$ cat config.mk
export PLATFORM = asap7
export DESIGN_NAME = lab_cu_pro
export DESIGN_NICKNAME = d
export VERILOG_FILES = /design/src/rtl/lab_cu_pro_pkg.sv /design/src/rtl/lab_cu_pro_decode.sv /design/src/rtl/lab_cu_pro.sv
export SDC_FILE = /design/constraint.sdc
export NUM_CORES = 1
export LEC_CHECK = 0
export BUFFER_PORTS_ARGS = -buffer_cell BUFx2_ASAP7_75t_R
export CAP_MARGIN = 40
export CORE_MARGIN = 1
export CORE_UTILIZATION = 53
export CORNER = WC
export DETAILED_ROUTE_END_ITERATION = 7
export PLACE_DENSITY = 0.85
export SETUP_SLACK_MARGIN = 2.0
export SYNTH_ARGS = -nofsm -noshare
export SYNTH_HDL_FRONTEND = slang
export SYNTH_SLANG_ARGS = --single-unit
export TNS_END_PERCENT = 5
$ cat constraint.sdc
# times in ps, capacitances in fF
create_clock -name clock -period 920 [get_ports clock]
set_clock_uncertainty 20 [all_clocks]
set_input_delay 184 -clock clock [delete_from_list [all_inputs] [get_ports clock]]
set_output_delay 184 -clock clock [all_outputs]
set_load 2 [all_outputs]
$ cat src/rtl/lab_cu_pro_pkg.sv
// Shared definitions for the accumulator-machine control unit: opcodes,
// state codes, A-input select codes and the control word bundle.
package lab_cu_pro_pkg;

    localparam int OPW_DEF   = 3;
    localparam int CNT_W_DEF = 8;

    localparam logic [2:0] OP_LOAD  = 3'b000;
    localparam logic [2:0] OP_STORE = 3'b001;
    localparam logic [2:0] OP_ADD   = 3'b010;
    localparam logic [2:0] OP_SUB   = 3'b011;
    localparam logic [2:0] OP_INPUT = 3'b100;
    localparam logic [2:0] OP_JZ    = 3'b101;
    localparam logic [2:0] OP_JPOS  = 3'b110;
    localparam logic [2:0] OP_HALT  = 3'b111;

    localparam logic [1:0] ASEL_ALU = 2'd0;
    localparam logic [1:0] ASEL_IN  = 2'd1;
    localparam logic [1:0] ASEL_MEM = 2'd2;

    // Code 3'd7 is deliberately unused; it decodes to IDLE with all controls low.
    typedef enum logic [2:0] {
        ST_IDLE   = 3'd0,
        ST_FETCH  = 3'd1,
        ST_LOADIR = 3'd2,
        ST_DECODE = 3'd3,
        ST_EXEC   = 3'd4,
        ST_INWAIT = 3'd5,
        ST_HALT   = 3'd6
    } state_e;

    typedef struct packed {
        logic       irload;
        logic       pcload;
        logic       jmpmux;
        logic       meminst;
        logic       memwr;
        logic [1:0] asel;
        logic       aload;
        logic       sub;
        logic       in_ready;
        logic       halted;
        logic       retire;
    } ctrl_t;

endpackage

$ cat src/rtl/lab_cu_pro_decode.sv
// Combinational heart of the control unit: from the current state, opcode,
// accumulator flags and input handshake, produce the control word and next state.
module lab_cu_pro_decode
    import lab_cu_pro_pkg::*;
(
    input  state_e           state_i,
    input  logic             start_i,
    input  logic [OPW_DEF-1:0] ir75_i,
    input  logic             aeq0_i,
    input  logic             apos_i,
    input  logic             in_valid_i,
    output ctrl_t            ctrl_o,
    output state_e           state_d_o
);

    always_comb begin
        state_d_o = ST_IDLE;
        case (state_i)
            ST_IDLE:   state_d_o = start_i ? ST_FETCH : ST_IDLE;
            ST_FETCH:  state_d_o = ST_LOADIR;
            ST_LOADIR: state_d_o = ST_DECODE;
            ST_DECODE: begin
                case (ir75_i)
                    OP_LOAD, OP_ADD, OP_SUB: state_d_o = ST_EXEC;
                    OP_INPUT:                state_d_o = ST_INWAIT;
                    OP_HALT:                 state_d_o = ST_HALT;
                    default:                 state_d_o = ST_FETCH;
                endcase
            end
            ST_EXEC:   state_d_o = ST_FETCH;
            ST_INWAIT: state_d_o = in_valid_i ? ST_FETCH : ST_INWAIT;
            ST_HALT:   state_d_o = ST_HALT;
            default:   state_d_o = ST_IDLE;
        endcase
    end

    always_comb begin
        ctrl_o = '0;
        case (state_i)
            ST_LOADIR: begin
                ctrl_o.irload = 1'b1;
                ctrl_o.pcload = 1'b1;
            end
            ST_DECODE: begin
                case (ir75_i)
                    OP_LOAD, OP_ADD, OP_SUB: ctrl_o.meminst = 1'b1;
                    OP_STORE: begin
                        ctrl_o.meminst = 1'b1;
                        ctrl_o.memwr   = 1'b1;
                        ctrl_o.retire  = 1'b1;
                    end
                    OP_JZ: begin
                        ctrl_o.jmpmux = aeq0_i;
                        ctrl_o.pcload = aeq0_i;
                        ctrl_o.retire = 1'b1;
                    end
                    OP_JPOS: begin
                        ctrl_o.jmpmux = apos_i;
                        ctrl_o.pcload = apos_i;
                        ctrl_o.retire = 1'b1;
                    end
                    OP_HALT: ctrl_o.retire = 1'b1;
                    default: ctrl_o = '0;
                endcase
            end
            ST_EXEC: begin
                ctrl_o.meminst = 1'b1;
                ctrl_o.aload   = 1'b1;
                ctrl_o.retire  = 1'b1;
                ctrl_o.asel    = (ir75_i == OP_LOAD) ? ASEL_MEM : ASEL_ALU;
                ctrl_o.sub     = (ir75_i == OP_SUB);
            end
            ST_INWAIT: begin
                ctrl_o.in_ready = 1'b1;
                if (in_valid_i) begin
                    ctrl_o.asel   = ASEL_IN;
                    ctrl_o.aload  = 1'b1;
                    ctrl_o.retire = 1'b1;
                end
            end
            ST_HALT: ctrl_o.halted = 1'b1;
            default: ctrl_o = '0;
        endcase
    end

endmodule

$ cat src/rtl/lab_cu_pro.sv
// Fetch/decode/execute sequencer for the 8-bit accumulator datapath.
// Holds the state register and the retired-instruction counter only.
module lab_cu_pro
    import lab_cu_pro_pkg::*;
#(
    parameter int OPW   = OPW_DEF,
    parameter int CNT_W = CNT_W_DEF
) (
    input  logic             clock,
    input  logic             reset,
    input  logic             start,
    input  logic [OPW-1:0]   IR75,
    input  logic             Aeq0,
    input  logic             Apos,
    input  logic             in_valid,
    output logic             IRload,
    output logic             PCload,
    output logic             JMPmux,
    output logic             Meminst,
    output logic             MemWr,
    output logic [1:0]       Asel,
    output logic             Aload,
    output logic             Sub,
    output logic             in_ready,
    output logic             halted,
    output logic             instr_done,
    output logic [CNT_W-1:0] icount,
    output logic [2:0]       dbg_state_o
);

    state_e           state_q, state_d;
    logic [CNT_W-1:0] icount_q, icount_d;
    ctrl_t            ctrl;

    lab_cu_pro_decode u_decode (
        .state_i    (state_q),
        .start_i    (start),
        .ir75_i     (IR75),
        .aeq0_i     (Aeq0),
        .apos_i     (Apos),
        .in_valid_i (in_valid),
        .ctrl_o     (ctrl),
        .state_d_o  (state_d)
    );

    // Counter wraps naturally at 2^CNT_W.
    always_comb begin
        icount_d = icount_q;
        if (ctrl.retire) icount_d = icount_q + 1'b1;
    end

    always_ff @(posedge clock or negedge reset) begin
        if (!reset) begin
            state_q  <= ST_IDLE;
            icount_q <= '0;
        end else begin
            state_q  <= state_d;
            icount_q <= icount_d;
        end
    end

    assign IRload      = ctrl.irload;
    assign PCload      = ctrl.pcload;
    assign JMPmux      = ctrl.jmpmux;
    assign Meminst     = ctrl.meminst;
    assign MemWr       = ctrl.memwr;
    assign Asel        = ctrl.asel;
    assign Aload       = ctrl.aload;
    assign Sub         = ctrl.sub;
    assign in_ready    = ctrl.in_ready;
    assign halted      = ctrl.halted;
    assign instr_done  = ctrl.retire;
    assign icount      = icount_q;
    assign dbg_state_o = state_q;

endmodule

==> results by group <==
Pwr
  – Pleak: about 160 nW
  – Pwr Total: 0.0654 mW
  – PD cells: 4610 nW/µm²
  – VDD IR max: 1.52 mV

Global route
  – Grt peak-use layer: M3
  – GRT M4 Usage: 2.50%
  – Total track usage: 6.56%
  – Global-route wire length before repair: between 300 and 400 µm
  – GR Util M3: 13.9%
  – Gr ovfl total: 0
  – Maximum number of pins on one net before global-route repair: 12
  – GR Util M2: 12.3%
  – Vias in the first global route: 870

Yosys
  – Synthesized area: 10.6 µm²
  – Post-synth ARST share: 100%
  – Count leader, synth: INVx1
  – Area share of the largest cell type after synthesis: 39.2%
  – Mapped Cells: 80
  – Synth top cells by count: INVx1, DFFASRHQNx1, AO21x1
  – Yosys reg bits: 11
  – Syn avg cell area: 0.133 µm²
  – Most used DFF post-synth: DFFASRHQNx1
  – Area leader, netlist: DFFASRHQNx1
  – Register area share after synthesis: roughly 39%
  – Synth warnings: 1
  – Synth cell types: 28
  – Top cells by area, synth: DFFASRHQNx1, AO21x1, AND2x2, AND3x1, INVx1

Floorplan
  – Core ar.: 19.1 µm²
  – Starting Density: 55.6%
  – # IOs: 32
  – Die Y: between 6 and 7 µm
  – Die X: 6.48 µm
  – Die area: 42.0 µm²
  – Rows: 16

CTS
  – Worst-Skew Late Latency: 58 ps
  – Clock Path Buffers: 2
  – TritonCTS buffer count: 3
  – H-tree depth: 1
  – Clock Tree Root: BUFx2
  – Post-cts sizing count: 0
  – Post-CTS Setup Inserts: 0
  – CTS Hold Buffers Added: 0
  – Worst-path clk slew: about 32 ps
  – CTS tree: done
  – Clock Sinks: 11

Cells and area
  – Share of layout cells above drive strength 1: between 40% and 50%
  – Fin util: 74.2%
  – Final layout net count: 131
  – Final instance area: 14.2 µm²
  – Non-Filler Instances: 153
  – Area Overhead vs Synth: 33.3%
  – Number of antenna diodes: 0

Placement
  – GP Congestion: between 0.4 and 0.5
  – Dpl hpwl: 173 µm
  – Post-DP Area: 13.9 µm²
  – Placed cell count: around 150
  – DP Worst Slack: 298 ps
  – Buffers on Ports: 31

Timing
  – Worst-margin pin slew: 112 ps
  – Final hold vios: 0
  – Tmin final: 623 ps
  – Final worst-path cycle share: between 60% and 70%
  – Pins Over Slew Limit: 0
  – Final Setup Violations: 0
  – Rel. slew slack: 65.1%
  – RSZ-0062 raised after global routing: false
  – Hold_ws: 90.5 ps
  – FMAX: 1610 MHz
  – Final setup margin: 297 ps
  – Setup_tns: 0 ps

Setup path
  – CP Capture Type: output port
  – Worst R2R Setup Slack: 499 ps
  – CP required: around 700 ps
  – WS Path Type: input port to output port
  – Critical Path Start: IR75[0]
  – RR Startpoint: dbg_state_o[2]
  – R2R cell count: 5
  – Startpoint Class: input port
  – Crit path DAT: 419 ps
  – FF-to-FF End: icount[6]
  – Critical Path Fanout Max: 6

Hold path
  – Tightest Hold Check Type: register to register
  – Hold path depth: 2
  – Hold path start: icount[6]
  – Worst Hold Path EP: icount[6]

Drt
  – Routed WL per cell: 1.37 µm
  – DRT Wirelength: 210 µm
  – Residual DRC: 0
  – Routed Antenna Nets: 0
  – DR vias/cell: 5.65
  – DR vias: 865
  – First drt pass iteration count: 2
  – 1st-iter DRT viols: 6

Status
  – Status: complete, no violations

Flow run
  – Max Cap Violations: 0
cell usage in the layout (no fill, tap or decap):
master | Yosys | routed
BUFx2 | 2 | 35
INVx1 | 12 | 12
AO21x1 | 7 | 7
OR4x2 | 1 | 1
OR5x1 | 2 | 2
INVx3 | 1 | 1
OA211x2 | 2 | 2
AND2x2 | 6 | 6
AO32x1 | 1 | 1
NOR2x1 | 3 | 3
AND3x1 | 6 | 6
AND2x4 | 2 | 2
TIEHIx1 | 1 | 11
AND4x1 | 1 | 1
AO22x1 | 1 | 1
XNOR2x2 | 2 | 2
OA21x2 | 2 | 2
XNOR2x1 | 3 | 3
INVx4 | 2 | 2
OR3x1 | 3 | 3
OR2x2 | 1 | 1
DFFASRHQNx1 | 11 | 11
INVx2 | 1 | 1
AND5x1 | 1 | 1
AOI21x1 | 3 | 3
AND3x4 | 1 | 1
flip-flops by register name (all words and copies together), names as in the netlist:
| signal | cells |
|---|---|
| dbg_state_o | 3 |
| icount | 8 |
power breakdown:
group	total [mW]	switching, mW	leakage, nW	internal (mW)
sequential	0.0220	0.00528	26.1	0.0167
combinational	0.0363	0.0179	128	0.0183
clock	0.00710	0.00367	3.77	0.00342
critical path: stages:
cell    delay [ps]
BUFx2           33
INVx1           32
AND3x1          45
AO21x1          25
AND3x1          40
OR2x2           31
BUFx2           29
final cells by class:
cell class / instances / area, µm²
multi-input cells: 48 / 5.22
repair buffers: 31 / 2.26
inverters: 16 / 0.831
tie cells: 11 / 0.481
fillers: 102 / 4.94
flip-flops and latches: 11 / 4.17
well taps: 32 / 0.933
clock buffers: 4 / 0.292
worst max path at each step:
stage            endpoint  cells past startpoint  slack (ps)
3_3_place_gp   instr_done                      6         302
4_1_cts            PCload                      7         298
5_1_grt            PCload                      7         288
3_5_place_dp       PCload                      7         298
2_1_floorplan      PCload                      5         357
6_report           PCload                      7         297
cell families after synthesis:
logic type      share of synthesized area, %
simple gates                            25.6
buf+inv                                 11.4
compound gates                          15.5
flops                                   39.2
xor+xnor                                7.95
other cells                            0.411
layer usage:
metal,up-vias,share of wire (%),routed length (µm)
M6,0,0,0
M4,25,11,23
M3,72,50,105
M5,0,7.1,15
M2,440,32,67
M7,-,0,0
M1,328,-,-
No activity file was read; power rests on OpenSTA's default activity.
